This run uses the ASAP7 PDK with modified .lib files. The gates' delay, capacitance and power values were changed, so the results differ from those of the original ASAP7. The other PDK files (.lef, .gds, wire RC) are unchanged.

## config.mk

```make
export PLATFORM = asap7
export DESIGN_NAME = spi_arbiter
export DESIGN_NICKNAME = d
export VERILOG_FILES = /design/src/rtl/spi_arbiter.sv
export SDC_FILE = /design/constraint.sdc
export NUM_CORES = 1
export LEC_CHECK = 0
export BUFFER_PORTS_ARGS = -buffer_cell BUFx2_ASAP7_75t_R
export CORE_AREA = 1 1 10.4 10.6
export CORNER = TC
export CTS_CLUSTER_SIZE = 24
export DETAILED_ROUTE_END_ITERATION = 10
export DIE_AREA = 0 0 11.4 11.6
export GPL_ROUTABILITY_DRIVEN = 0
export PLACE_DENSITY = 0.8
export SETUP_SLACK_MARGIN = 30.0
export SLEW_MARGIN = 10
export SYNTH_ARGS = -nofsm -noshare
export SYNTH_HDL_FRONTEND = slang
export SYNTH_SLANG_ARGS = --single-unit
export TC_NLDM_LIB_FILES = /design/modified/asap7sc7p5t_AO_RVT_TT_nldm_211120.lib /design/modified/asap7sc7p5t_INVBUF_RVT_TT_nldm_220122.lib /design/modified/asap7sc7p5t_OA_RVT_TT_nldm_211120.lib /design/modified/asap7sc7p5t_SIMPLE_RVT_TT_nldm_211120.lib /design/modified/asap7sc7p5t_SEQ_RVT_TT_nldm_220123.lib
```

## constraint.sdc

```tcl
# times in ps, capacitances in fF
create_clock -name clk -period 278 [get_ports clk]
set_input_delay 0 -clock clk [delete_from_list [all_inputs] [get_ports clk]]
set_output_delay 0 -clock clk [all_outputs]
set_load 3 [all_outputs]
```

## src/rtl/spi_arbiter.sv

```systemverilog
`default_nettype none
// ============================================================================
// Module      : spi_arbiter
// Description : Round-robin arbiter and sequencer that shares one spi_master
//               among NREQ requesters and returns the MISO byte with an ack.
// Revision    : 1.0 - initial release
// ============================================================================
module spi_arbiter #(
    parameter int NREQ        = 3,
    parameter int DATA_W      = 8,
    parameter int NSLAVE      = 3,
    parameter int TIMEOUT_CYC = 1023
) (
    input  logic                   clk,
    input  logic                   rst,
    input  logic [NREQ-1:0]        req,
    input  logic [2*NREQ-1:0]      req_slave_sel,
    input  logic [DATA_W*NREQ-1:0] req_data,
    output logic [NREQ-1:0]        gnt,
    output logic [NREQ-1:0]        ack,
    output logic [DATA_W-1:0]      rsp_data,
    output logic                   rsp_err,
    output logic                   busy,
    output logic                   spi_start,
    output logic [1:0]             spi_slave_sel,
    output logic [DATA_W-1:0]      spi_mosi_data,
    input  logic                   spi_done,
    input  logic [DATA_W-1:0]      spi_miso_data
);

    localparam int c_idx_w = (NREQ > 1) ? $clog2(NREQ) : 1;
    localparam int c_cnt_w = $clog2(TIMEOUT_CYC + 1);

    localparam logic [c_idx_w-1:0] c_last_idx = c_idx_w'(NREQ - 1);
    localparam logic [c_cnt_w-1:0] c_tmo_last = c_cnt_w'(TIMEOUT_CYC - 1);
    localparam logic [2:0]         c_nslave   = 3'(NSLAVE);

    typedef enum logic [1:0] {
        S_IDLE  = 2'd0,
        S_ISSUE = 2'd1,
        S_WAIT  = 2'd2,
        S_RESP  = 2'd3
    } state_t;

    state_t               r_state;
    logic [c_idx_w-1:0]   r_ptr;
    logic [c_idx_w-1:0]   r_idx;
    logic [c_cnt_w-1:0]   r_cnt;
    logic                 r_done_q;

    logic                 w_any_req;
    logic [c_idx_w-1:0]   w_pick;
    logic [NREQ-1:0]      w_pick_oh;
    logic [1:0]           w_pick_sel;
    logic [DATA_W-1:0]    w_pick_data;
    logic                 w_sel_bad;
    logic                 w_done_rise;

    // Requester index reached by stepping 'off' positions from 'base', modulo NREQ.
    function automatic logic [c_idx_w-1:0] f_wrap(input logic [c_idx_w-1:0] base,
                                                  input int                 off);
        int s;
        s = int'(base) + off;
        if (s >= NREQ) begin
            s = s - NREQ;
        end
        return c_idx_w'(s);
    endfunction

    always_comb begin
        w_any_req = 1'b0;
        w_pick    = '0;
        for (int k = 0; k < NREQ; k++) begin
            if (!w_any_req && req[f_wrap(r_ptr, k)]) begin
                w_any_req = 1'b1;
                w_pick    = f_wrap(r_ptr, k);
            end
        end
    end

    assign w_pick_oh   = NREQ'(1) << w_pick;
    assign w_pick_sel  = req_slave_sel[2*w_pick +: 2];
    assign w_pick_data = req_data[DATA_W*w_pick +: DATA_W];
    assign w_sel_bad   = ({1'b0, w_pick_sel} >= c_nslave);
    assign w_done_rise = spi_done & ~r_done_q;

    always_ff @(posedge clk or posedge rst) begin
        if (rst) begin
            r_state       <= S_IDLE;
            r_ptr         <= '0;
            r_idx         <= '0;
            r_cnt         <= '0;
            r_done_q      <= 1'b0;
            gnt           <= '0;
            ack           <= '0;
            rsp_data      <= '0;
            rsp_err       <= 1'b0;
            busy          <= 1'b0;
            spi_start     <= 1'b0;
            spi_slave_sel <= '0;
            spi_mosi_data <= '0;
        end else begin
            r_done_q <= spi_done;
            case (r_state)
                S_IDLE: begin
                    if (w_any_req) begin
                        r_idx <= w_pick;
                        gnt   <= w_pick_oh;
                        busy  <= 1'b1;
                        // An unreachable slave is answered with an error without touching the bus.
                        if (w_sel_bad) begin
                            ack      <= w_pick_oh;
                            rsp_err  <= 1'b1;
                            rsp_data <= '0;
                            r_state  <= S_RESP;
                        end else begin
                            spi_start     <= 1'b1;
                            spi_slave_sel <= w_pick_sel;
                            spi_mosi_data <= w_pick_data;
                            r_state       <= S_ISSUE;
                        end
                    end
                end
                S_ISSUE: begin
                    spi_start <= 1'b0;
                    r_cnt     <= '0;
                    r_state   <= S_WAIT;
                end
                S_WAIT: begin
                    if (w_done_rise) begin
                        ack      <= gnt;
                        rsp_data <= spi_miso_data;
                        rsp_err  <= 1'b0;
                        r_state  <= S_RESP;
                    end else if (r_cnt == c_tmo_last) begin
                        ack      <= gnt;
                        rsp_data <= '0;
                        rsp_err  <= 1'b1;
                        r_state  <= S_RESP;
                    end else begin
                        r_cnt <= r_cnt + 1'b1;
                    end
                end
                S_RESP: begin
                    ack     <= '0;
                    rsp_err <= 1'b0;
                    gnt     <= '0;
                    busy    <= 1'b0;
                    r_ptr   <= (r_idx == c_last_idx) ? '0 : r_idx + 1'b1;
                    r_state <= S_IDLE;
                end
                default: begin
                    r_state <= S_IDLE;
                end
            endcase
        end
    end

endmodule
`default_nettype wire

```

## asap7_excerpts/config.mk

```make
# Excerpt of asap7/config.mk
# A value set with ?= is a default, which the design's own settings replace.
export DONT_USE_CELLS          = *x1p*_ASAP7* *xp*_ASAP7*
export DONT_USE_CELLS          += SDF* ICG*
export PLACE_DENSITY ?= 0.60
export MIN_ROUTING_LAYER       ?= M2
export MIN_CLK_ROUTING_LAYER   ?= M4
export MAX_ROUTING_LAYER       ?= M7
```

## asap7_excerpts/tech.lef

```lef
# Excerpt of asap7/lef/asap7_tech_1x_201209.lef
LAYER M2
  TYPE ROUTING ;
  DIRECTION HORIZONTAL ;
  WIDTH 0.018 ;
  PITCH 0.045 0.036 ;
END M2
LAYER M3
  TYPE ROUTING ;
  DIRECTION VERTICAL ;
  PITCH 0.036 ;
  WIDTH 0.018 ;
END M3
LAYER M4
  TYPE ROUTING ;
  DIRECTION HORIZONTAL ;
  PITCH 0.048 ;
  WIDTH 0.024 ;
END M4
LAYER M5
  TYPE ROUTING ;
  DIRECTION VERTICAL ;
  PITCH 0.048 ;
  WIDTH 0.024 ;
END M5
LAYER M6
  TYPE ROUTING ;
  DIRECTION HORIZONTAL ;
  PITCH 0.064 ;
  WIDTH 0.032 ;
END M6
LAYER M7
  TYPE ROUTING ;
  DIRECTION VERTICAL ;
  PITCH 0.064 ;
  WIDTH 0.032 ;
  TYPE ROUTING ;
  DIRECTION VERTICAL ;
END M7
# Excerpt of asap7/lef/asap7sc7p5t_28_R_1x_220121a.lef
SITE asap7sc7p5t
  CLASS CORE ;
  SIZE 0.054 BY 0.270 ;
END asap7sc7p5t
```

## asap7_excerpts/setRC.tcl

```tcl
# Excerpt of asap7/setRC.tcl
# kohm/um and fF/um, for estimates until the routed wires are extracted.
set_layer_rc -layer M2 -resistance 4.62311E-02 -capacitance 1.84542E-01
set_layer_rc -layer M3 -resistance 3.63251E-02 -capacitance 1.53955E-01
set_layer_rc -layer M4 -resistance 2.03083E-02 -capacitance 1.89434E-01
set_layer_rc -layer M5 -resistance 1.93005E-02 -capacitance 1.71593E-01
set_layer_rc -layer M6 -resistance 1.18619E-02 -capacitance 1.76146E-01
set_layer_rc -layer M7 -resistance 1.25311E-02 -capacitance 1.47030E-01
set_wire_rc -signal -resistance 3.23151E-02 -capacitance 1.73323E-01
set_wire_rc -clock -resistance 5.13971E-02 -capacitance 1.44549E-01
```

## asap7_excerpts/modified/cells.lib

```liberty
/* Modified .lib (not the original ASAP7 values) */
/* An excerpt, not the whole library; the values are the modified ones that the flow read. It holds,
   for a selection of cell families, the type with the most instances after synthesis (run 1). It
   also covers part of the worst setup path after synthesis (run 1). Delay tables are given for some
   arcs of that path, cut to the rows and columns near its slews and loads. Of an arc's conditions,
   only those that set its delay on the path are kept. Further tables are examples, with their first
   few index points only. All files have the units and conditions of the first. Other cells,
   attributes and tables are omitted. */
/* /design/modified/asap7sc7p5t_AO_RVT_TT_nldm_211120.lib (modified) */
library (asap7sc7p5t_AO_RVT_TT_nldm_211120) {
  delay_model : table_lookup;
  capacitive_load_unit (1,ff);
  leakage_power_unit : "1pW";
  time_unit : "1ps";
  voltage_unit : "1V";
  nom_voltage : 0.7;
  lu_table_template (delay_template_7x7_x1) {
    variable_1 : input_net_transition;
    variable_2 : total_output_net_capacitance;
  }
  power_lut_template (power_template_7x7_x1) {
    variable_1 : input_transition_time;
    variable_2 : total_output_net_capacitance;
  }
  cell (AO21x1_ASAP7_75t_R) {
    area : 0.08748;
    leakage_power () {
      value : 63.0932;
    }
    pin (Y) {
      direction : output;
      function : "(A1 * A2) + (B)";
      internal_power () {
        related_pin : "B";
        when : "(!A1 * !A2)";
        rise_power (power_template_7x7_x1) {
          index_1 ("5, 10");
          index_2 ("0.72, 1.44, 2.88");
          values ( \
            "0.146554, 0.152433, 0.157245", \
            "0.140522, 0.146069, 0.151058" \
          );
        }
      }
    }
    pin (A1) {
      direction : input;
      capacitance : 0.745074;
    }
    pin (A2) {
      direction : input;
      capacitance : 0.763827;
    }
    pin (B) {
      direction : input;
      capacitance : 0.764788;
    }
  }
  cell (AOI21x1_ASAP7_75t_R) {
    area : 0.11664;
    pin (Y) {
      direction : output;
      function : "(!A1 * !B) + (!A2 * !B)";
      timing () {
        related_pin : "B";
        timing_sense : negative_unate;
        timing_type : combinational;
        when : "(A1 * !A2)";
        cell_rise (delay_template_7x7_x1) {
          index_1 ("10, 20, 40, 80");
          index_2 ("0.72, 1.44");
          values ( \
            "11.4015, 14.2592", \
            "14.4342, 17.3854", \
            "18.5949, 22.5935", \
            "24.1518, 29.4722" \
          );
        }
      }
    }
    pin (A1) {
      direction : input;
      capacitance : 1.49078;
    }
    pin (A2) {
      direction : input;
      capacitance : 1.29081;
    }
    pin (B) {
      direction : input;
      capacitance : 1.52006;
    }
  }
}
/* /design/modified/asap7sc7p5t_INVBUF_RVT_TT_nldm_220122.lib (modified) */
library (asap7sc7p5t_INVBUF_RVT_TT_nldm_211120) {
  lu_table_template (delay_template_7x7_x1) {
    variable_1 : input_net_transition;
    variable_2 : total_output_net_capacitance;
  }
  cell (BUFx2_ASAP7_75t_R) {
    area : 0.0729;
    leakage_power () {
      value : 76.3986;
    }
    pin (Y) {
      direction : output;
      function : "A";
    }
    pin (A) {
      direction : input;
      capacitance : 0.812104;
    }
  }
  cell (BUFx4f_ASAP7_75t_R) {
    area : 0.11664;
    pin (Y) {
      direction : output;
      function : "A";
      timing () {
        related_pin : "A";
        timing_sense : positive_unate;
        timing_type : combinational;
        cell_rise (delay_template_7x7_x1) {
          index_1 ("10, 20");
          index_2 ("5.76, 11.52");
          values ( \
            "21.6814, 27.7906", \
            "24.9797, 31.0523" \
          );
        }
      }
    }
    pin (A) {
      direction : input;
      capacitance : 1.52637;
    }
  }
  cell (BUFx6f_ASAP7_75t_R) {
    area : 0.1458;
    pin (Y) {
      direction : output;
      function : "A";
      timing () {
        related_pin : "A";
        timing_sense : positive_unate;
        timing_type : combinational;
        cell_rise (delay_template_7x7_x1) {
          index_1 ("10, 20, 40");
          index_2 ("2.88, 5.76, 11.52, 23.04");
          values ( \
            "16.5841, 19.0248, 23.3259, 31.352", \
            "19.9228, 22.3535, 26.6368, 34.6557", \
            "24.9574, 27.4626, 31.793, 39.852" \
          );
        }
      }
    }
    pin (A) {
      direction : input;
      capacitance : 1.82836;
    }
  }
  cell (INVx1_ASAP7_75t_R) {
    area : 0.04374;
    leakage_power () {
      value : 35.2996;
    }
    pin (Y) {
      direction : output;
      function : "!A";
      timing () {
        related_pin : "A";
        timing_sense : negative_unate;
        timing_type : combinational;
        cell_rise (delay_template_7x7_x1) {
          index_1 ("20, 40, 80");
          index_2 ("0.72, 1.44, 2.88");
          values ( \
            "10.7817, 14.1998, 19.6831", \
            "14.5916, 19.2497, 26.2596", \
            "19.6079, 26.1547, 36.0289" \
          );
        }
      }
    }
    pin (A) {
      direction : input;
      capacitance : 0.613729;
    }
  }
}
/* /design/modified/asap7sc7p5t_OA_RVT_TT_nldm_211120.lib (modified) */
library (asap7sc7p5t_OA_RVT_TT_nldm_211120) {
  lu_table_template (delay_template_7x7_x1) {
    variable_1 : input_net_transition;
    variable_2 : total_output_net_capacitance;
  }
  cell (OA22x2_ASAP7_75t_R) {
    area : 0.1458;
    pin (Y) {
      direction : output;
      function : "(A1 * B1) + (A1 * B2) + (A2 * B1) + (A2 * B2)";
      timing () {
        related_pin : "A2";
        timing_sense : positive_unate;
        timing_type : combinational;
        when : "(!A1 * B1 * !B2)";
        cell_rise (delay_template_7x7_x1) {
          index_1 ("20, 40");
          index_2 ("1.44, 2.88");
          values ( \
            "23.3351, 26.5811", \
            "28.2933, 31.591" \
          );
        }
      }
    }
    pin (A1) {
      direction : input;
      capacitance : 0.662154;
    }
    pin (A2) {
      direction : input;
      capacitance : 0.708894;
    }
    pin (B1) {
      direction : input;
      capacitance : 0.605184;
    }
    pin (B2) {
      direction : input;
      capacitance : 0.671137;
    }
  }
  cell (OA31x2_ASAP7_75t_R) {
    area : 0.2187;
    leakage_power () {
      value : 112.762;
    }
    pin (Y) {
      direction : output;
      function : "(A1 * B1) + (A2 * B1) + (A3 * B1)";
    }
    pin (A1) {
      direction : input;
      capacitance : 1.06692;
    }
    pin (A2) {
      direction : input;
      capacitance : 1.07244;
    }
    pin (A3) {
      direction : input;
      capacitance : 1.287;
    }
    pin (B1) {
      direction : input;
      capacitance : 0.607178;
    }
  }
}
/* /design/modified/asap7sc7p5t_SIMPLE_RVT_TT_nldm_211120.lib (modified) */
library (asap7sc7p5t_SIMPLE_RVT_TT_nldm_211120) {
  lu_table_template (delay_template_7x7_x1) {
    variable_1 : input_net_transition;
    variable_2 : total_output_net_capacitance;
  }
  power_lut_template (power_template_7x7_x1) {
    variable_1 : input_transition_time;
    variable_2 : total_output_net_capacitance;
  }
  cell (AND2x2_ASAP7_75t_R) {
    area : 0.08748;
    leakage_power () {
      value : 107.846;
    }
    pin (Y) {
      direction : output;
      function : "(A * B)";
      timing () {
        related_pin : "A";
        timing_sense : positive_unate;
        timing_type : combinational;
        cell_rise (delay_template_7x7_x1) {
          index_1 ("5, 10, 20");
          index_2 ("1.44, 2.88, 5.76");
          values ( \
            "18.8367, 22.3102, 28.3451", \
            "20.0109, 23.4739, 29.532", \
            "22.2488, 25.7058, 31.7484" \
          );
        }
      }
      internal_power () {
        related_pin : "B";
        rise_power (power_template_7x7_x1) {
          index_1 ("5, 10, 20");
          index_2 ("1.44, 2.88");
          values ( \
            "0.231128, 0.241592", \
            "0.226664, 0.237013", \
            "0.218622, 0.224628" \
          );
        }
      }
    }
    pin (A) {
      direction : input;
      capacitance : 0.599324;
    }
    pin (B) {
      direction : input;
      capacitance : 0.652639;
    }
  }
  cell (NAND2x1_ASAP7_75t_R) {
    area : 0.08748;
    leakage_power () {
      value : 41.9683;
    }
    pin (Y) {
      direction : output;
      function : "(!A) + (!B)";
      timing () {
        related_pin : "A";
        timing_sense : negative_unate;
        timing_type : combinational;
        cell_rise (delay_template_7x7_x1) {
          index_1 ("5, 10");
          index_2 ("0.72, 1.44, 2.88");
          values ( \
            "11.8299, 15.2091, 21.8", \
            "13.7854, 17.2756, 23.8445" \
          );
        }
      }
    }
    pin (A) {
      direction : input;
      capacitance : 1.49518;
    }
    pin (B) {
      direction : input;
      capacitance : 1.4954;
    }
  }
  cell (NOR2x1_ASAP7_75t_R) {
    area : 0.08748;
    leakage_power () {
      value : 37.7489;
    }
    pin (Y) {
      direction : output;
      function : "(!A * !B)";
      timing () {
        related_pin : "A";
        timing_sense : negative_unate;
        timing_type : combinational;
        cell_rise (delay_template_7x7_x1) {
          index_1 ("5, 10, 20");
          index_2 ("0.72, 1.44, 2.88");
          values ( \
            "7.97669, 10.388, 15.1384", \
            "9.26898, 11.6994, 16.4744", \
            "11.3208, 14.0251, 18.8258" \
          );
        }
      }
    }
    pin (A) {
      direction : input;
      capacitance : 1.22166;
    }
    pin (B) {
      direction : input;
      capacitance : 1.24096;
    }
  }
  cell (OR3x1_ASAP7_75t_R) {
    area : 0.08748;
    leakage_power () {
      value : 80.0171;
    }
    pin (Y) {
      direction : output;
      function : "(A) + (B) + (C)";
      timing () {
        related_pin : "A";
        timing_sense : positive_unate;
        timing_type : combinational;
        cell_rise (delay_template_7x7_x1) {
          index_1 ("5, 10");
          index_2 ("0.72, 1.44, 2.88");
          values ( \
            "14.3691, 17.6742, 23.9552", \
            "16.1788, 19.4777, 25.7686" \
          );
        }
      }
    }
    pin (A) {
      direction : input;
      capacitance : 0.857688;
    }
    pin (B) {
      direction : input;
      capacitance : 0.80194;
    }
    pin (C) {
      direction : input;
      capacitance : 0.802355;
    }
  }
  cell (TIEHIx1_ASAP7_75t_R) {
    area : 0.04374;
    leakage_power () {
      value : 0.543636;
    }
    pin (H) {
      direction : output;
      function : "1";
    }
  }
  cell (XOR2x1_ASAP7_75t_R) {
    area : 0.17496;
    leakage_power () {
      value : 199.581;
    }
    pin (Y) {
      direction : output;
      function : "(A * !B) + (!A * B)";
      timing () {
        related_pin : "A";
        timing_sense : positive_unate;
        timing_type : combinational;
        when : "!B";
        cell_rise (delay_template_7x7_x1) {
          index_1 ("5, 10");
          index_2 ("0.72, 1.44, 2.88");
          values ( \
            "18.9085, 22.3765, 28.8354", \
            "20.7893, 24.1894, 30.6693" \
          );
        }
      }
    }
    pin (A) {
      direction : input;
      capacitance : 1.57976;
    }
    pin (B) {
      direction : input;
      capacitance : 1.58348;
    }
  }
}
/* /design/modified/asap7sc7p5t_SEQ_RVT_TT_nldm_220123.lib (modified) */
library (asap7sc7p5t_SEQ_RVT_TT_nldm_220123) {
  lu_table_template (delay_template_7x7) {
    variable_1 : input_net_transition;
    variable_2 : total_output_net_capacitance;
  }
  power_lut_template (passive_power_template_7x1) {
    variable_1 : input_transition_time;
  }
  cell (DFFASRHQNx1_ASAP7_75t_R) {
    area : 0.37908;
    leakage_power () {
      value : 155.82;
    }
    pin (QN) {
      direction : output;
      function : "IQN";
      timing () {
        related_pin : "CLK";
        timing_sense : non_unate;
        timing_type : rising_edge;
        cell_fall (delay_template_7x7) {
          index_1 ("5, 10, 20");
          index_2 ("5.76, 11.52, 23.04");
          values ( \
            "54.8388, 69.5368, 95.9052", \
            "56.0147, 70.7159, 97.0816", \
            "58.3016, 73.0041, 99.3704" \
          );
        }
      }
    }
    pin (CLK) {
      direction : input;
      capacitance : 0.712864;
      internal_power () {
        when : "(!D * !RESETN * !SETN * !QN)";
        rise_power (passive_power_template_7x1) {
          index_1 ("5, 10, 20");
          values ( \
            "0.275024, 0.272031, 0.267005" \
          );
        }
      }
    }
    pin (D) {
      direction : input;
      capacitance : 0.864986;
    }
    pin (RESETN) {
      direction : input;
      capacitance : 1.13928;
    }
    pin (SETN) {
      direction : input;
      capacitance : 1.66235;
    }
    ff (IQN,IQNN) {
      clear : "!SETN";
      clocked_on : "CLK";
      next_state : "!D";
      preset : "!RESETN";
    }
  }
}
```

# results with the modified .lib
* After elaboration in Yosys (flattened, before gate mapping) *
Index checks and enable logic that the tools add are counted.

storage, ports and cells
  flip-flop bits (word level) = 44
  input port bits = 44
  output and inout port bits = 27
  logic and storage cells = 108

cells by class
  $add $sub $neg = 7
  order comparisons = 7
  equality and inequality tests = 11
  shift-type cells = 3
  multiplexer cells = 46
  bitwise operators = 3
  reductions and logical operators = 18

operators by type and width
  operator               number
  $mux 8                 4
  $shiftx 24x6->8        1
  $mux 2                 11
  $mux 10                2
  $pmux 10 s2            1
  $pmux 8 s2             1
  $mux 3                 5
  $mux 1                 13
  $add 10x1->10 const B  1
  $eq 10x10->1 const B   1
  $ne 2x2->1 const B     5
  $lt 2x3->1 const B     3
  $pmux 3 s3             1
  $reduce_and 3->1       3
  $pmux 2 s4             1
  $reduce_and 4->1       2
  $reduce_bool 2->1      4
  $bmux 1 s2             3
  $eq 2x2->1 const B     3
  $ge 3x2->1 const B     2
  $pmux 3 s2             1
  $reduce_and 2->1       3
  $shiftx 6x4->2         1
  $sub 2x2->2 const B    3
  other kinds (15)       20

* Depth between registers and ports, before layout *
Gate-level depths: netlist (run 1).

  word-level depth = 16
  depth in mapped cells = 9
  mapped depth without buffers = 6

* Least setup slack after synthesis (run 1) *
No wires, ideal clock.

  kind = flip-flop to flip-flop
  start = register r_ptr[0]
  end = register spi_mosi_data[0]
  library setup time = 19.5 ps
  arrival = 288.8 ps
  data required time = 258.5 ps
  setup slack = -30.3 ps
  cell stages (with the launch flop) = 10
  buffers on the path = 3
  cell sequence = DFFASRHQNx1 INVx1 OA22x2 BUFx3 AO21x2 OA22x2 BUFx6f BUFx4f AOI211x1 AOI21x1

between the ends
  cells in the longest elaborated chain, start to end = 15

ends and longest elaborated chain
  element                                                               RTL line  RTL
  start: declaration                                                    46        logic [c_idx_w-1:0] r_ptr;
  start signal: assignment                                              149       r_ptr <= (r_idx == c_last_idx) ? '0 : r_idx + 1'b1;
  parallel branches: the longest is 15 deep, another holds $add 2x1->3  --
  end signal: assignment                                                119       spi_mosi_data <= w_pick_data;
  end: declaration                                                      26        output logic [DATA_W-1:0] spi_mosi_data,

Several ways; the timed one is not identified. The select of a mux whose other input is x is not followed.
A chain may end at the register's enable or synchronous reset.

* Final worst setup path (run 1) *
  start = register r_cnt[7]
  end = register ack[1]

between the ends
  cells in the longest elaborated chain, start to end = 3

ends and longest elaborated chain
  element                            RTL line  RTL
  start: declaration                 48        logic [c_cnt_w-1:0] r_cnt;
  start signal: assignment           141       r_cnt <= r_cnt + 1'b1;
  $eq 10x10->1                       135       end else if (r_cnt == c_tmo_last) begin
  $ne 3x3->1 (no source line)        --
  $reduce_and 4->1 (no source line)  --
  end signal: assignment             112       ack <= w_pick_oh;
  end signal: assignment             131       ack <= gnt;
  end signal: assignment             136       ack <= gnt;
  end: declaration                   20        output logic [NREQ-1:0] ack,

Every way passes these cells.

* Cells and area after synthesis (run 1), for the excerpt's cell types *
instances and area
  cell              number  area (sq um)
  DFFASRHQNx1       44      16.680
  INVx1             41      1.793
  AND2x2            33      2.887
  AO21x1            32      2.799
  NAND2x1           11      0.962
  NOR2x1            11      0.962
  AOI21x1           10      1.166
  OA31x2            9       1.968
  OR3x1             8       0.700
  BUFx2             7       0.510
  BUFx6f            4       0.583
  OA22x2            4       0.583
  XOR2x1            2       0.350
  BUFx4f            2       0.233
  TIEHIx1           1       0.044
  other types (26)  81      10.950
  total             300     43.171

* Slew, load and delay along the worst setup path after synthesis (run 1) *
No wires, ideal clock.

launch
  kind = flip-flop to flip-flop
  clock arrival at the launching flip-flop = 0.0 ps

arc by arc
  cell         timing arc  transitions   input slew (ps)  output load (fF)  arc delay (ps)  arrival at the output (ps)
  DFFASRHQNx1  CLK to QN   rise to fall  0.0              6.96              56.7            56.7
  INVx1        A to Y      fall to rise  43.4             1.45              19.9            76.6
  OA22x2       A2 to Y     rise to rise  22.7             0.96              22.9            99.5
  BUFx3        A to Y      rise to rise  9.2              11.11             31.1            130.6
  AO21x2       A2 to Y     rise to rise  36.7             4.25              35.0            165.6
  OA22x2       A2 to Y     rise to rise  23.6             1.83              25.1            190.7
  BUFx6f       A to Y      rise to rise  12.3             10.33             23.2            213.9
  BUFx4f       A to Y      rise to rise  19.6             11.39             30.8            244.7
  AOI211x1     A2 to Y     rise to fall  29.2             1.52              26.4            271.1
  AOI21x1      B to Y      fall to rise  32.4             0.86              17.7            288.8

at the end point
  arrival = 288.8 ps
  data required time = 258.5 ps
  setup slack = -30.3 ps

# results with the modified .lib
==> results of run 1 <==
-- synthesized netlist by cell type, drive strengths merged --
| master | n | area share |
|---|---|---|
| BUF | 16 | 0.037 |
| OR4 | 5 | 0.013 |
| OR3 | 8 | 0.016 |
| AOI211 | 13 | 0.053 |
| AND4 | 3 | 0.0071 |
| OAI22 | 1 | 0.0034 |
| OA22 | 4 | 0.014 |
| NAND2 | 12 | 0.026 |
| TIEHI | 1 | 0.0010 |
| AO32 | 4 | 0.011 |
| AND3 | 10 | 0.021 |
| XOR2 | 2 | 0.0081 |
| DFFASRHQN | 44 | 0.39 |
| OR2 | 3 | 0.0061 |
| AO31 | 1 | 0.0054 |
| AOI221 | 1 | 0.0047 |
| OA211 | 3 | 0.0081 |
| XNOR2 | 1 | 0.0041 |
| AND2 | 34 | 0.070 |
| AO221 | 4 | 0.014 |
| OR5 | 2 | 0.0054 |
| OA31 | 9 | 0.046 |
| NOR2 | 12 | 0.026 |
| AO211 | 8 | 0.043 |
| INV | 43 | 0.045 |
| AOI21 | 10 | 0.027 |
| AO21 | 33 | 0.067 |
| OA21 | 7 | 0.017 |
| OAI21 | 6 | 0.016 |
-- power groups by stage --
| stage | Clock (W) | Combinational (W) | Sequential, W |
|---|---|---|---|
| floorplan | 0 | 0.000654 | 0.000348 |
| global placement | 0 | 0.000804 | 0.000347 |
| detailed placement | 0 | 0.000813 | 0.000349 |
| CTS | 0.000110 | 0.000862 | 0.000341 |
| global route | 0.000115 | 0.000913 | 0.000345 |
| finish | 0.000109 | 0.000884 | 0.000341 |
-- cells by family (layout without fill, tap and decap cells) --
family	count (synthesis)	in the layout	share of synthesized area
AOI/OAI and AO/OA	104	104	0.328
and+or+nand+nor	89	89	0.190
buffers and inverters	59	215	0.0827
DFF	44	44	0.386
xor gates and xnor gates	3	3	0.0122
other	1	44	0.00101
-- worst min-delay path by stage --
stage                   to  depth (start not counted)
2_1_floorplan     r_done_q                          0
3_3_place_gp      r_done_q                          1
3_5_place_dp      r_done_q                          1
4_1_cts             gnt[2]                          5
5_1_grt        rsp_data[6]                          5
6_report       rsp_data[6]                          5
-- routing by layer --
layer,vias up,global-route usage,share of wire
M1,1387,-,-
M3,248,0.199,0.52
M4,62,0.0195,0.084
M6,0,0,0
M7,-,0,0
M5,0,0.0414,0.067
M2,1960,0.188,0.33
-- worst min-delay path, stage by stage --
cell and delay, ps:
BUFx2 15, BUFx2 18, BUFx2 18, AO21x1 19, AO21x1 18
-- repair_timing --
item | 4_1_cts | 5_1_grt
gates resized for setup | 12 | 7
hold endpoints to repair | 39 | 0
pin swaps | 22 | 14
setup endpoints to repair | 35 | 36
hold buffers | 46 | 0
cloned | 2 | 0
setup buffers | 7 | 2
-- final cells by class --
type	instances	area (µm²)	area share
clock buffer	5	0.365	0.00609
clock inverter	3	0.233	0.00390
inverter	43	2.01	0.0336
multi-input combinational	196	23.0	0.385
sequential	44	16.7	0.279
tap	70	2.04	0.0341
tie	44	1.92	0.0322
timing repair buffer	164	13.5	0.226
-- per-stage QoR --
step | cells | cell area, µm² | utilization
after detailed placement | 504 | 54.3 | 0.615
after CTS | 567 | 59.5 | 0.674
after floorplan | 343 | 45.5 | -
after global routing | 569 | 59.8 | 0.678
after global placement | 504 | 54.3 | 0.615
final | 569 | 59.8 | 0.678
-- registers in the layout (all words and copies together), names as in the netlist --
name,cells
r_cnt,10
rsp_data,8
spi_mosi_data,8
ack,3
gnt,3
r_idx,2
r_ptr,2
r_state,2
spi_slave_sel,2
busy,1
r_done_q,1
rsp_err,1
spi_start,1
==> results.toml, run 1 <==
[detailed_routing]
wl_m3_um = 520
ant_nets = 0
m2Wirelength_um = 326
avgViaCountPerCell = 6.43
dr_total_vias = 3657
wire_per_inst_um = 1.76
finalWirelength_um = 999
drtPass1Iterations = 4
dr_wl_m4_um = 84
drt_iter0_drc = 89
drc_errors = 0

[floorplan]
die_y_um = 11.6
coreArea_um2 = 88.3
die-area_um2 = 132
io_pins = 71
num_rows = 35
dieWidth_um = 11.4
start_util = 0.489

[grt]
grt_pass1_wl_um = 1620
grt_overflow = 0
grt_max_degree = 24
grt_use_total = 0.0920
grt_pass1_vias = 3621

[outcome]
violations = "setup timing"
status = "finished, violations left"

[hold_path]
min_path_type = "input port to flop"
worstHoldStart = "spi_miso_data[6]"

[power]
intPower_w = 0.000711
fin_total_pwr_w = 0.00133
p_sw_frac = 0.467
pwr-share-seq = 0.255
p_leak_nw = 25.9
switching_power_w = 0.000623
max-vdd-ir-drop_v = 0.00733
pwr-share-comb = 0.662
pwr-share-clk = 0.082
powerDensity_mw_per_mm2 = 22300

[timing]
worst_clock_skew_ps = 10.2
finalCriticalPeriod_ps = 309
final_max_slew_viol_count = 0
whs_ps = 3.12
tightest_slew_ps = 135
finalSetupViolCount = 22
maxSlewHeadroom = 0.578
min_period_over_period = 1.11
hold_violations = 0
grt_setup_unrepaired = "yes"
fmax_mhz = 3230
fin_tns_setup_ps = -482
setup_slack_ps = -31.3

[final_layout]
fillers = 430
num_antenna_cells = 0
layout_commonest_cell = "BUFx2"
num-nets-final = 542
area_growth_pct = 38.6
drive_gt1_frac = 0.517
final_cell_mix = "BUFx2, DFFASRHQNx1, TIEHIx1"

[synth]
synth_cell_types = 41
ys_seq_area_frac = 0.386
syn_avg_cell_area_um2 = 0.144
synth_warnings = 1
ys_ff_latch = 44
synth_area_um2 = 43.2
netlist_instances = 300

[setup_path]
rrSetupSlack_ps = -31
worstSetupStartpoint = "r_cnt[7]"
max_stage_delay_ps = 73
path_cells = "OR4x1, OR4x2, BUFx3, AO21x2, AOI211x1, AND4x1, AOI211x1"
timing.rr.end = "ack[1]"
path_max_fanout = 6
crit_family = "simple AND/OR/NAND/NOR gates"
start_kind = "flop"
path_class = "flop to flop"
cp.required_ps = 347
r2r_cells = 7
rr_startpoint = "r_cnt[7]"
cpMostUsedCell = "AOI211x1"
critPathBufInv = 1
crit_cells = 7
critical-path-slowest-cell = "OR4x2"
endpoint_kind = "flop"
critPathArrivalTime_ps = 378
cp-endpoint = "ack[1]"

[cts]
cts-buffers-inserted = 5
root_buffer = "BUFx2"
cts.sinks = 44
cts_tree = "done"
clk_latency_ps = 69
cts_max_level = 2
cts_buffer_depth = 2
path_clk_slew_ps = 59

[job]
maxCapViolCount = 0

[placement]
place_hpwl_um = 697
portBuffers = 70
pre_cts_ws_ps = -24.1
No activity file was read; power rests on OpenSTA's default activity.
==> inputs of run 2 (changes only) <==
CORE_AREA = 1 1 8.7 12.7   (was 1 1 10.4 10.6)
DIE_AREA = 0 0 9.7 13.7   (was 0 0 11.4 11.6)
GPL_TIMING_DRIVEN = 0   (was not set)
# results with the modified .lib
==> run 2 against run 1 <==
Compared with the run above:
- the flow finishes with violations (hold timing, setup timing)
- power up 1.7%
- global-route usage decreased by 0.48 points
- first-iteration DRC count is 37% lower
- non-clock buffer count down 11
- register-to-register slack about the same
- sequential share of layout area is 0.14 points lower
- critical endpoint is now r_cnt[6]
- hold slack lost 3.1 ps
- critical path depth shrank 1
==> results.toml, run 2 (synthesis results as in run 1) <==
[timing]
fmax_mhz = 3240
finalCriticalPeriod_ps = 309
grt_setup_unrepaired = "yes"
fin_tns_setup_ps = -439
maxSlewHeadroom = 0.639
final_max_slew_viol_count = 0
hold_violations = 1
tightest_slew_ps = 116
min_period_over_period = 1.11
setup_slack_ps = -30.7
whs_ps = -0.00240
finalSetupViolCount = 31
worst_clock_skew_ps = 5.37

[setup_path]
max_stage_delay_ps = 72
path_class = "flop to flop"
timing.rr.end = "r_cnt[6]"
crit_cells = 6
path_max_fanout = 6
rr_startpoint = "r_cnt[5]"
rrSetupSlack_ps = -31
r2r_cells = 6
start_kind = "flop"
critical-path-slowest-cell = "OR4x2"
worstSetupStartpoint = "r_cnt[5]"
cpMostUsedCell = "OR4x2"
critPathBufInv = 0
crit_family = "simple AND/OR/NAND/NOR gates"
critPathArrivalTime_ps = 365
path_cells = "OR4x1, OR4x2, AOI21x1, OR4x2, XOR2x1, AND2x4"
endpoint_kind = "flop"
cp.required_ps = 334
cp-endpoint = "r_cnt[6]"

[cts]
cts_tree = "done"
cts-buffers-inserted = 5
path_clk_slew_ps = 34
cts_max_level = 2
clk_latency_ps = 65
cts_buffer_depth = 2
root_buffer = "BUFx4"
cts.sinks = 44

[detailed_routing]
ant_nets = 0
wire_per_inst_um = 1.65
dr_total_vias = 3493
finalWirelength_um = 947
drc_errors = 0
drt_iter0_drc = 56
avgViaCountPerCell = 6.09
drtPass1Iterations = 4

[grt]
grt_overflow = 0
grt_pass1_wl_um = 1550
grt_max_degree = 22
grt_pass1_vias = 3465
grt_use_total = 0.0873

[placement]
portBuffers = 70
pre_cts_ws_ps = -42.5
place_hpwl_um = 674

[power]
fin_total_pwr_w = 0.00136
p_leak_nw = 25.7
powerDensity_mw_per_mm2 = 22600
max-vdd-ir-drop_v = 0.00853

[outcome]
status = "finished, violations left"
violations = "hold timing, setup timing"

[floorplan]
die-area_um2 = 133
io_pins = 71
start_util = 0.485
die_y_um = 13.7
coreArea_um2 = 89.0
dieWidth_um = 9.70
num_rows = 43

[final_layout]
drive_gt1_frac = 0.502
area_growth_pct = 39.3
final_cell_mix = "BUFx2, DFFASRHQNx1, TIEHIx1"
layout_commonest_cell = "BUFx2"
num-nets-final = 531
num_antenna_cells = 0
top_regs = "r_cnt x10, rsp_data x8, spi_mosi_data x8"
largest_reg_flops = 10
top_register = "r_cnt"

[hold_path]
whs_path_depth = 5
min_path_type = "input port to flop"

[job]
maxCapViolCount = 0
run 2: cell count changes in the layout (fill, tap and decap cells not counted), sizes merged:
cell,before,now
INV,46,43
BUF,169,161
run 2: worst min-delay path by stage:
stage | from | to | slack, ps
floorplan | spi_done | r_done_q | -7
global placement | spi_done | r_done_q | 14
detailed placement | spi_done | r_done_q | 14
CTS | req_data[9] | spi_mosi_data[1] | 0.06
global route | req_data[10] | spi_mosi_data[2] | 0.4
finish | req_data[10] | spi_mosi_data[2] | -0.002
run 2: report_power, final:
group	internal, W	total, W	switching, W
Clock	0.0000732	0.000164	0.0000906
Combinational	0.000393	0.000846	0.000453
Sequential	0.000275	0.000347	0.0000717
run 2: layout make-up:
class,count,area [µm²]
sequential,44,16.7
timing repair buffer,137,10.7
clock buffer,8,1.15
tap,86,2.51
buffer,16,2.13
multi-input combinational,196,23.0
fill,430,28.9
tie,44,1.92
inverter,43,2.00
run 2: worst min-delay path, cell delays in order:
cell	delay (ps)
BUFx2	15
AND2x2	19
OA31x2	21
AOI211x1	12
AOI21x1	10
run 2: repair_timing:
action,CTS,global route
pin swaps,26,7
setup buffers,16,3
hold buffers,43,1
gates cloned,0,2
endpoints found under the hold margin,47,2
resized for setup,11,1
setup endpoints to repair,37,37
run 2: metrics by stage:
step,utilization,instances,instance area [µm²]
after global placement,0.596,499,53.1
after CTS,0.669,568,59.6
after detailed placement,0.602,501,53.6
after global routing,0.675,574,60.1
final,0.675,574,60.1
after floorplan,-,343,45.5
run 2: metal layers:
layer	vias up	routed length [µm]	track usage
M7	-	0	0
M6	0	0	0
M5	0	43	0.0304
M4	52	64	0.0225
M3	166	529	0.202
M2	1911	308	0.165
M1	1364	-	-
==> inputs of run 3 (changes only) <==
TNS_END_PERCENT = 50   (was not set)
# results with the modified .lib
==> run 3 against run 2 <==
Compared with the run above:
- the flow finishes with violations (setup timing)
- sequential share of layout area increased by 0.50 points
- combinational power is 1% lower
- via count fell by 0.80%
- count of clock-buffer cells in the layout shrank 3
- first-iteration DRC count grew 21%
- final area is 1.8% lower
- power is 3.8% lower
- critical endpoint is now r_cnt[9]
==> results.toml, run 3 (synthesis results as in run 1) <==
[floorplan]
num_rows = 43
coreArea_um2 = 89.0
start_util = 0.485
die-area_um2 = 133
dieWidth_um = 9.70
die_y_um = 13.7
io_pins = 71

[detailed_routing]
drtPass1Iterations = 4
drc_errors = 0
dr_wl_m4_um = 60
wire_per_inst_um = 1.63
topRoutingLayerUsed = "M5"
finalWirelength_um = 925
avgViaCountPerCell = 6.10
wl_m3_um = 524
m2Wirelength_um = 293
ant_nets = 0
drt_iter0_drc = 68
dr_total_vias = 3465

[cts]
cts_tree = "done"
cts_buffer_depth = 2
root_buffer = "BUFx4"
cts-buffers-inserted = 5
cts.sinks = 44
cts_max_level = 2
clk_latency_ps = 65
path_clk_slew_ps = 32

[timing]
whs_ps = 0.885
hold_violations = 0
fmax_mhz = 3180
fin_tns_setup_ps = -613
tightest_slew_ps = 116
grt_setup_unrepaired = "yes"
maxSlewHeadroom = 0.636
finalCriticalPeriod_ps = 314
finalSetupViolCount = 33
final_max_slew_viol_count = 0
worst_clock_skew_ps = 5.69
setup_slack_ps = -36.2
min_period_over_period = 1.13

[outcome]
status = "finished, violations left"
violations = "setup timing"

[placement]
portBuffers = 70
place_area_um2 = 53.4
dp.cells = 501
place_hpwl_um = 684

[job]
maxCapViolCount = 0

[final_layout]
top_regs = "r_cnt x10, rsp_data x8, spi_mosi_data x8"
drive_gt1_frac = 0.492
num-nets-final = 525
fillers = 465
fin_area_um2 = 59.1
layout_commonest_cell = "BUFx2"
num_antenna_cells = 0
top_register = "r_cnt"
stdcell_count = 568
final_cell_mix = "BUFx2, DFFASRHQNx1, TIEHIx1"
area_growth_pct = 36.8
largest_reg_flops = 10

[grt]
grt_pass1_vias = 3407
grt_use_total = 0.0863
grt_pass1_wl_um = 1540
grt_max_degree = 22
grt_overflow = 0

[setup_path]
rrSetupSlack_ps = -36
path_class = "flop to flop"
start_kind = "flop"
max_stage_delay_ps = 74
endpoint_kind = "flop"
cpMostUsedCell = "OR4x2"
critPathArrivalTime_ps = 365
path_cells = "OR4x1, OR4x2, AOI21x1, OR4x2, XOR2x1, AND2x2"
critical-path-slowest-cell = "OR4x2"
cp.required_ps = 329
path_max_fanout = 7

[power]
powerDensity_mw_per_mm2 = 22100
p_leak_nw = 24.9
max-vdd-ir-drop_v = 0.00897

[hold_path]
min_path_type = "input port to flop"
## run 3: power by group
group          leakage (nW)  switching (W)  internal [W]  total (W)
Sequential             3.95      0.0000731      0.000275   0.000348
Combinational          20.4       0.000449      0.000387   0.000836
Clock                 0.511      0.0000843     0.0000372   0.000122
## run 3: final cells by class
cell class	instances	area, µm²	share of cell area
Clock buffer	5	0.510	0.00864
Sequential cell	44	16.7	0.282
Timing Repair Buffer	131	10.2	0.173
Clock inverter	3	0.233	0.00395
Inverter	43	1.98	0.0336
Tap cell	86	2.51	0.0425
Buffer	16	1.92	0.0326
Tie cell	44	1.92	0.0326
Multi-Input combinational cell	196	23.1	0.391
## run 3: worst paths after layout
kind / start / end / cells after the start
max: r_cnt[5] / r_cnt[9] / 6
min: req_data[2] / spi_mosi_data[2] / 5
max reg2reg: r_cnt[5] / r_cnt[9] / 6
min reg2reg: gnt[1] / gnt[1] / 1
max in group asynchronous: rst / rsp_data[6] / 5
min in group asynchronous: rst / r_cnt[5] / 5
## run 3: metal layers
layer,vias to the layer above,global-route usage
M7,-,0
M5,0,0.0365
M4,50,0.0219
M3,181,0.199
M1,1353,-
M2,1881,0.159
M6,0,0
## run 3: metrics by stage
step / utilization / total power (W) / setup slack, ps
floorplan: - / 0.000993 / -27.0
global placement: 0.593 / 0.00111 / -43.5
detailed placement: 0.599 / 0.00113 / -44.2
CTS: 0.655 / 0.00129 / -34.6
global route: 0.663 / 0.00135 / -42.8
finish: 0.663 / 0.00131 / -36.2
## run 3: critical path, delay by kind of cell, from the launching register on
family                    cells  cell delay [ps]
AOI/OAI and AO/OA             1               44
xor gates and xnor gates      1               24
DFF                           1               52
and+or+nand+nor               4              180
## run 3: what timing repair did
item                                   4_1_cts  5_1_grt
endpoints found under the hold margin       61        1
setup buffers                               13        5
pin swaps                                   22       12
hold buffers                                39        1
setup endpoints to repair                   37       37
gates resized for setup                      8        5
gates cloned                                 0        1
